### src/rtl/led_scan_ctrl.sv
// 4x4 LED matrix scanner: blank/drive slot sequencing, global PWM within each dwell,
// and a one-deep pending frame buffer that is swapped in only at frame boundaries.
module led_scan_ctrl #(
    parameter int DWELL_CYCLES = 64,
    parameter int BLANK_CYCLES = 4
) (
    input  logic        clk,
    input  logic        rst,
    input  logic [15:0] frame_in,
    input  logic        frame_valid,
    output logic        frame_ready,
    input  logic [3:0]  brightness,
    output logic [3:0]  aled,
    output logic [3:0]  kled_tri,
    output logic [3:0]  slot,
    output logic        frame_start
);
    localparam int CMAX = (BLANK_CYCLES > DWELL_CYCLES) ? BLANK_CYCLES : DWELL_CYCLES;
    localparam int CW   = (CMAX > 1) ? $clog2(CMAX) : 1;

    typedef enum logic {BLANK, DRIVE} state_t;

    state_t        state_q, state_d;
    logic [CW-1:0] cnt_q, cnt_d;
    logic [3:0]    slot_q, slot_d;
    logic [15:0]   active_q, active_d;
    logic [15:0]   pend_q, pend_d;
    logic          full_q, full_d;
    logic [3:0]    bright_q, bright_d;
    logic          ready_q, fs_q, swap, xfer, lit_d;
    logic [3:0]    aled_q, aled_d, kled_q, kled_d;
    logic [31:0]   on_cycles_d;

    always_comb begin
        state_d  = state_q;
        cnt_d    = cnt_q + CW'(1);
        slot_d   = slot_q;
        active_d = active_q;
        pend_d   = pend_q;
        full_d   = full_q;
        bright_d = bright_q;
        swap     = 1'b0;
        xfer     = frame_valid && ready_q;
        case (state_q)
            BLANK: if (cnt_q == CW'(BLANK_CYCLES - 1)) begin
                state_d = DRIVE;
                cnt_d   = '0;
            end
            DRIVE: if (cnt_q == CW'(DWELL_CYCLES - 1)) begin
                state_d = BLANK;
                cnt_d   = '0;
                slot_d  = slot_q + 4'd1;
                // Leaving slot 15 is the frame boundary: latch brightness, promote pending.
                if (slot_q == 4'd15) begin
                    bright_d = brightness;
                    if (full_q) begin
                        swap     = 1'b1;
                        active_d = pend_q;
                        full_d   = 1'b0;
                    end
                end
            end
            default: state_d = BLANK;
        endcase
        // Ready is low whenever full, so a transfer never collides with a swap.
        if (xfer) begin
            pend_d = frame_in;
            full_d = 1'b1;
        end
        on_cycles_d = ({28'd0, bright_d} + 32'd1) * 32'(DWELL_CYCLES / 16);
        lit_d       = (32'(cnt_d) < on_cycles_d);
        aled_d      = (state_d == DRIVE) ? ~(4'b0001 << slot_d[1:0]) : 4'b1111;
        kled_d      = (state_d == DRIVE && active_d[slot_d] && lit_d) ? (4'b0001 << slot_d[3:2]) : 4'b0000;
    end

    // Outputs are registered from next-state so they line up with state/cnt of the same cycle.
    always_ff @(posedge clk or posedge rst) begin
        if (rst) begin
            state_q  <= BLANK;
            cnt_q    <= '0;
            slot_q   <= '0;
            active_q <= '0;
            pend_q   <= '0;
            full_q   <= 1'b0;
            bright_q <= '0;
            ready_q  <= 1'b1;
            fs_q     <= 1'b0;
            aled_q   <= 4'b1111;
            kled_q   <= 4'b0000;
        end else begin
            state_q  <= state_d;
            cnt_q    <= cnt_d;
            slot_q   <= slot_d;
            active_q <= active_d;
            pend_q   <= pend_d;
            full_q   <= full_d;
            bright_q <= bright_d;
            ready_q  <= !full_d && !swap;
            fs_q     <= swap;
            aled_q   <= aled_d;
            kled_q   <= kled_d;
        end
    end

    assign frame_ready = ready_q;
    assign frame_start = fs_q;
    assign aled        = aled_q;
    assign kled_tri    = kled_q;
    assign slot        = slot_q;
endmodule

### config.mk
export PLATFORM = ihp-sg13g2
export DESIGN_NAME = led_scan_ctrl
export DESIGN_NICKNAME = d
export VERILOG_FILES = /design/src/rtl/led_scan_ctrl.sv
export SDC_FILE = /design/constraint.sdc
export NUM_CORES = 1
export LEC_CHECK = 0
export ABC_AREA = 1
export BUFFER_PORTS_ARGS = -buffer_cell sg13g2_buf_2
export CELL_PAD_IN_SITES_DETAIL_PLACEMENT = 0
export CELL_PAD_IN_SITES_GLOBAL_PLACEMENT = 1
export CORE_MARGIN = 35
export CORE_UTILIZATION = 40
export DETAILED_ROUTE_END_ITERATION = 10
export GPL_ROUTABILITY_DRIVEN = 0
export PLACE_DENSITY_LB_ADDON = 0.3
export SYNTH_ARGS = -nofsm -noshare
export SYNTH_HDL_FRONTEND = slang
export SYNTH_SLANG_ARGS = --single-unit
### constraint.sdc
create_clock -name clk -period 2.34 [get_ports clk]
set_input_delay 0.351 -clock clk [delete_from_list [all_inputs] [get_ports clk]]
set_output_delay 0.351 -clock clk [all_outputs]
set_load 0.02 [all_outputs]
== Yosys cells after proc, flatten, opt, wreduce, memory -nomap -nowiden ==
Cells that the tools add are included.
Storage, ports and cells
  register bits: 58
  input bits: 23
  output and inout bits: 14
  logic and storage cells: 56
Cells by class
  add/sub/neg operators: 3
  $lt $le $gt $ge: 2
  eq/ne operators: 3
  shift operators: 2
  mux-type cells: 27
  bitwise gates (word level): 2
  reduce and logical (&&, ||, !) cells: 6
Operator list (count)
  $mux W16: 4
  $mux W4: 7
  $mux W6: 2
  $pmux W6 S2: 1
  $mux W1: 11
  $shl A1 B2 Y4 const A: 2
  $lt A6 B7 Y1: 1
  $add A6 B1 Y6 const B: 1
  $eq A6 B2 Y1 const B: 1
  $eq A6 B6 Y1 const B: 1
  $add A4 B1 Y5 const B: 1
  $lt A4 B5 Y1 const B: 1
  $add A4 B1 Y4 const B: 1
  $bmux W1 S4: 1
  $eq A4 B4 Y1 const B: 1
  $logic_and A1 B1 Y1: 4
  $not A4 Y4: 1
  $logic_not A1 Y1: 2
  $pmux W1 S2: 1
  $not A1 Y1: 1

== Logic depth before layout (Yosys ltp) ==
Gate-level depths: netlist (run 1).
  word-level depth: 9
  depth in mapped cells: 17
  mapped depth without buffers: 16

== Worst setup path after synthesis (run 1) ==
No wires, ideal clock.
  path kind: register -> register
  from: reg cnt_q[0]
  to: reg kled_q[1] (netlist: kled_tri[1])
  library setup time: 118 ps
  data arrival time: 1690 ps
  data required time: 2222 ps
  setup slack: 532 ps
  cell stages (with the launch flop): 18
  path buffers: 2
  period minus slack after synthesis: 1808 ps
  path through: dfrbpq_1 nand3_1 nor3_2 nand4_1 nor3_2 nand3_1 buf_4 inv_8 buf_16 nand2_2 nand3_1 nand2_1 nor2_1 nor2b_1 nor2_1 nand2_1 nand2_2 nor2b_1
Between the ends
  cells in the longest elaborated chain, start to end: 8
  elaborated cells on any way between the ends: 23
  those cells by class: 2 x add/sub; 1 x order compare; 2 x eq/ne; 1 x shift; 15 x mux; 2 x reduce/logical
RTL lines
  start: declaration: RTL line 24  | logic [CW-1:0] cnt_q, cnt_d;
  start signal: assignment: RTL line 92  | cnt_q <= cnt_d;
  branches (longest 7 deep; another with $lt A6 B7 Y1)
  $mux W4 *: RTL line 73  | kled_d = (state_d == DRIVE && active_d[slot_d] && lit_d) ? (4'b0001 << slot_d[3:2]) : 4'b0000;
  via kled_d[1]: RTL line 31  | logic [3:0] aled_q, aled_d, kled_q, kled_d;
  end signal: assignment: RTL line 101  | kled_q <= kled_d;
  end: declaration: RTL line 31
Mark *: on every way through the listed nets, which the timed path passes. The select of a mux whose other input is x is not followed.
A chain may end at the register's enable or synchronous reset.

== Worst setup path after layout (run 1) ==
  from: reg cnt_q[0]
  to: reg kled_q[2] (netlist: kled_tri[2])
Same word-level chain as after synthesis.

==> reports/metrics.yaml, run 1 <==
drtPass1Iterations: 4
dp.final_hpwl_mm: 6.416
syn_area_per_cell_um2: 17.74
hold_path.class: "primary input to flip-flop"
cp_data_arrival_time_ns: 2.27
layout-area-overhead-vs-synth_pct: 16.16
ff_latch_area_um2: 2841
critPathKind: "flip-flop to flip-flop"
htree_levels: 4
ioPinCount: 37
ff2ff_path_depth: 17
synth.area.top_cells: "dfrbpq_1 58%, nor2_1 4.6%, nand2b_2 4.5%"
end_kind: "flip-flop"
syn_nets: 297
p_per_area_nw_per_um2: 376.4
whs_ns: 0.1959
die_y_um: 180.2
rows: 28
nets: 367
rr_endpoint: "kled_tri[2]$_DFF_PP0_"
grt_pass1_wl_mm: 12.98
status: "finished, violations left"
drive_above_1_share_pct: 23.28
detail-route-antenna-nets: 0
portBuffers: 36
crit_chain: "nand3_1, nor3_2, nand4_1, nor3_2, nand3_1, buf_4, inv_8, buf_1, nand2_1, nand3_1, nand2_1, nor2_1, nor2b_1, nor2_1, nand2_1, nand2_2, nor2b_1"
peakVddDrop_uv: 5350
fin_crit_sh_pct: 87.80
fmax_ghz: 0.4867
reg2reg_slack_ns: 0.29
cap_violations: 0
max-clock-path-buffers: 2
finalMaxSlewViolations: 0
drv_fanout: 1
tap_cells: 0
ys_ff_latch: 58
antenna_found_initial: 0
clockRootBuffer: "buf_4"
rsz0062_at_grt: "false"
nFillCells: 703
min_from: "frame_in[1]"
critPathMaxFanout: 8
vias_per_cell: 5.379
synth_common_cells: "58 x dfrbpq_1, 31 x inv_1, 31 x nor2_1"
start_util_pct: 41.78
total_power_w: 0.002126
diodes: 0
hold_viol: 0
routed_wl_mm: 8.161
yosysMostFrequentCell: "dfrbpq_1"
r2r_start: "cnt_q[0]$_DFF_PP0_"
min_period_ns: 2.055
critical_path_required_ns: 2.56
die-area_um2: 32480
ctsResizeCount: 0
p_leak_nw: 403.1
metal2_length_mm: 4.347
drc: 0
grt_pass1_vias: 1983
dieWidth_um: 180.2
via_count: 1872
synth_top_cell_area_share_pct: 58.46
violations: "max-fanout violations"
grt-ovfl-total: 0
fp.coreArea_um2: 11630
synth_top_cell_by_area: "dfrbpq_1"
wl_metal4_um: 46
synth_area_um2: 4861
hold_depth: 3
wl_metal3_mm: 3.767
seq_area_frac_synth_pct: 58.46
clk_latency_ns: 0.33
slew_headroom_pct: 89.55
cts_hold_repair.buffers: 0
slowest_delay_ns: 0.24
cts_tree: "done"
slowest_stage: "nand4_1"
ys_warn_count: 1
grt_max_degree: 17
synthCells: 274
synth_top_flop_cell: "dfrbpq_1"
final.setup.tns_ns: 0
clock-sinks: 58
fin_skew_ns: 0.005416
clk_pin_slew_ns: 0.03
cts_made_buffers: 17
finalSetupViolations: 0
multi_input_area_um2: 1691
synthDistinctLibCells: 26
wl_per_cell_um: 23.45
start_kind: "flip-flop"
worst_pin_slew_ns: 0.2621
hold_end: "pend_q[1]$_DFFE_PP0P_"
drtIter0Drc: 33
final_util_pct: 48.53
gr-usage-all-layers_pct: 3.584
## report_power, final
part	switching, W	total (W)	internal, W
clock	0.000285	0.000807	0.000521
combinational	0.0000159	0.0000274	0.0000114
sequential	0	0.00129	0.00129
total	0.000301	0.00213	0.00182
## final cells by class
type	instances	area share, %
Clock inverter	6	0.5784
Timing Repair Buffer	58	8.772
Sequential cell	58	50.32
Multi-Input combinational cell	176	29.95
Inverter	33	3.438
Clock buffer	17	6.941
## cell families after synthesis
family / synth area share [%]
xor+xnor: 0.8959
simple gates: 27.96
mux: 1.866
compound gates: 4.068
flops: 58.46
buf+inv: 6.756
## through the flow
step           worst slack (ns)  instances  instance area (um^2)
2_1_floorplan            0.5322        274                  4861
3_3_place_gp             0.2176        323                  5200
3_5_place_dp             0.1631        323                  5200
4_1_cts                  0.1488        346                  5625
5_1_grt                 0.04601        348                  5646
6_report                 0.2854        348                  5646
## registers in the layout (all words and copies together), names as in the netlist
| name | count |
|---|---|
| slot | 4 |
| full_q | 1 |
| frame_ready | 1 |
| bright_q | 4 |
| cnt_q | 6 |
| frame_start | 1 |
| kled_tri | 4 |
| aled | 4 |
| pend_q | 16 |
| state_q | 1 |
| active_q | 16 |
## what timing repair did
action / in CTS / in global routing
setup buffers: 0 / 2
endpoints found under the hold margin: 0 / 0
endpoints found under the setup margin: 0 / 4
## how the worst max path moves through the flow
stage | startpoint | end | cells after the start
after floorplan | cnt_q[0]$_DFF_PP0_ | kled_tri[1]$_DFF_PP0_ | 17
after global placement | cnt_q[0]$_DFF_PP0_ | kled_tri[0]$_DFF_PP0_ | 16
after detailed placement | cnt_q[0]$_DFF_PP0_ | kled_tri[2]$_DFF_PP0_ | 16
after CTS | cnt_q[0]$_DFF_PP0_ | kled_tri[2]$_DFF_PP0_ | 16
after global routing | cnt_q[1]$_DFF_PP0_ | kled_tri[2]$_DFF_PP0_ | 17
final | cnt_q[0]$_DFF_PP0_ | kled_tri[2]$_DFF_PP0_ | 17
## routing by layer
metal   global-route usage [%]  vias up  share of wire (%)
Metal3                   6.082       13                 46
Metal2                   8.489      795                 53
Metal1                       -     1064                  -
Metal5                       0        -                  0
Metal4                       0        0               0.56
## critical path, delay by kind of cell, from the launching register on
kind | cells | cell delay (ns)
buffers and inverters | 3 | 0.30
DFF | 1 | 0.23
and+or+nand+nor | 14 | 1.41
## placed cells by master, fill, tap and decap left out, types with 2 or more instances in the layout
cell | netlist | final
xor2_1 | 2 | 2
nand2b_2 | 15 | 15
buf_2 | 0 | 37
nor3_2 | 2 | 2
nand2_2 | 6 | 6
nand3_1 | 19 | 19
buf_4 | 1 | 2
mux2_1 | 5 | 5
buf_1 | 4 | 20
a21oi_1 | 15 | 15
inv_1 | 31 | 37
and2_1 | 19 | 19
nor2_1 | 31 | 31
nand2b_1 | 10 | 10
nor3_1 | 6 | 6
nand4_1 | 7 | 7
dfrbpq_1 | 58 | 58
buf_8 | 0 | 16
o21ai_1 | 4 | 4
nand2_1 | 22 | 22
nor2b_1 | 9 | 9
(Power assumes the default switching activity.)
==> run 2: changes to the inputs <==
--- a/config.mk
+++ b/config.mk
@@ -11,6 +11,7 @@
 export CELL_PAD_IN_SITES_GLOBAL_PLACEMENT = 1
 export CORE_MARGIN = 35
 export CORE_UTILIZATION = 40
+export CTS_BUF_LIST = sg13g2_buf_4
 export DETAILED_ROUTE_END_ITERATION = 10
 export GPL_ROUTABILITY_DRIVEN = 0
 export PLACE_DENSITY_LB_ADDON = 0.3
==> run 2 against run 1 <==
  * Largest cell class unchanged
  * Routed wire length increased by 0.87%
  * Critical endpoint unchanged
  * Via count rose by 1.2%
  * Core utilization is 1.2 points lower
  * Setup slack gained 0.011 ns
  * The flow still finishes with violations (max-fanout violations)
  * Power down 14%
  * Combinational power about the same
  * Sequential power hardly changed
  * Clock power down 37%
  * Sequential cell count is the same
  * Cell area down 2.6%
  * Global-route usage barely moved
==> reports/metrics.yaml, run 2 (synthesis results as in run 1) <==
place_ws_ns: 0.1631
p_leak_nw: 406.1
via_count: 1895
peakVddDrop_uv: 4551
crit_chain: "nand3_1, nor3_2, nand4_1, nor3_2, nand3_1, buf_4, inv_8, buf_1, nand2_1, nand3_1, nand2_1, nor2_1, nor2b_1, nor2_1, nand2_1, nand2_2, nor2b_1"
drc: 0
finalMaxSlewViolations: 0
slew_headroom_pct: 89.29
hold_viol: 0
critPathKind: "flip-flop to flip-flop"
worst_pin_slew_ns: 0.2687
nets: 367
detail-route-antenna-nets: 0
critical_path_required_ns: 2.51
grt_pass1_vias: 1979
cap_violations: 0
clock-sinks: 58
drive_above_1_share_pct: 23.28
dpl_cell_area_um2: 5200
cp_data_arrival_time_ns: 2.21
path_buf_inv: 3
grt-ovfl-total: 0
max-clock-path-buffers: 2
postLayoutSetupSlackWorst_ns: 0.2960
gr-usage-all-layers_pct: 3.599
slowest_delay_ns: 0.23
top_regs: "active_q (16), pend_q (16), cnt_q (6)"
mostFrequentLayoutCell: "dfrbpq_1"
die_y_um: 180.2
fin_crit_sh_pct: 87.35
cts_tree: "done"
clockRootBuffer: "buf_4"
violations: "max-fanout violations"
portBuffers: 36
fmax_ghz: 0.4892
ioPinCount: 37
final.setup.tns_ns: 0
dieWidth_um: 180.2
ctsResizeCount: 0
fp.coreArea_um2: 11630
antenna_found_initial: 0
p_per_area_nw_per_um2: 332.3
grt_pass1_wl_mm: 12.98
cts_made_buffers: 17
rsz0062_at_grt: "false"
wl_per_cell_um: 23.66
drtIter0Drc: 33
clk_latency_ns: 0.28
hold_path.class: "primary input to flip-flop"
grt_max_degree: 17
drtPass1Iterations: 4
tap_cells: 0
slowest_stage: "dfrbpq_1"
critPathMaxFanout: 8
layout-area-overhead-vs-synth_pct: 13.18
end_kind: "flip-flop"
clk_pin_slew_ns: 0.04
fin_skew_ns: 0.004781
vias_per_cell: 5.445
htree_levels: 4
diodes: 0
critPathTopFamily: "simple AND/OR/NAND/NOR gates"
die-area_um2: 32480
finalSetupViolations: 0
status: "finished, violations left"
start_util_pct: 41.78
final_cell_mix: "58 x dfrbpq_1, 37 x inv_1, 37 x buf_2, 31 x nor2_1, 22 x nand2_1"
start_kind: "flip-flop"
dp.final_hpwl_mm: 6.416
rows: 28
min_period_ns: 2.044
drv_fanout: 1
cts_hold_repair.buffers: 0
routed_wl_mm: 8.232
final_util_pct: 47.29
final_cell_area_um2: 5501
## run 2: cell count changes in the layout (fill, tap and decap cells not counted)
cell | before | now
buf_4 | 2 | 18
buf_8 | 16 | 0
## run 2: worst min-delay path, cell delays in order
cell	delay, ns
buf_2	0.06
nor2_1	0.05
a21oi_1	0.03
## run 2: layer usage
layer   wire (um)  share of wire (%)  vias to the layer above  track usage [%]
Metal3       3817                 46                       15            6.259
Metal4         38               0.46                        0                0
Metal2       4376                 53                      814            8.331
Metal5          0                  0                        -                0
Metal1          -                  -                     1066                -
## run 2: final cells by class
class | count | area (um^2)
sequential | 58 | 2841
clock inverter | 6 | 32.66
fill | 714 | 6133
multi-input combinational | 176 | 1691
timing repair buffer | 58 | 495.3
inverter | 33 | 194.1
clock buffer | 17 | 246.8
## run 2: timing repair
action / CTS / global route
setup buffers: 0 / 2
hold endpoints to repair: 0 / 0
endpoints found under the setup margin: 0 / 4
## run 2: power breakdown
part	switching (W)	total [W]	internal, W
clock	0.000240	0.000512	0.000271
combinational	0.0000160	0.0000275	0.0000114
sequential	0	0.00129	0.00129
## run 2: final timing paths
check                                            start                endpoint  slack, ns  cells after the start
worst max-delay path                cnt_q[0]$_DFF_PP0_   kled_tri[2]$_DFF_PP0_       0.30                     17
worst min-delay path                       frame_in[3]   pend_q[3]$_DFFE_PP0P_       0.24                      3
worst max register to register      cnt_q[0]$_DFF_PP0_   kled_tri[2]$_DFF_PP0_       0.30                     17
worst min register to register  pend_q[12]$_DFFE_PP0P_  pend_q[12]$_DFFE_PP0P_       0.29                      2
max in group asynchronous                          rst   active_q[1]$_DFF_PP0_       1.42                      4
min in group asynchronous                          rst   frame_ready$_DFF_PP1_       0.43                      2
## run 2: metrics by stage
stage / hold WS [ns] / cells / total power (W)
floorplan: 0.2696 / 274 / 0.001314
global placement: 0.2843 / 323 / 0.001331
detailed placement: 0.2848 / 323 / 0.001331
CTS: 0.2296 / 346 / 0.001840
global route: 0.2092 / 348 / 0.001880
finish: 0.2442 / 348 / 0.001828
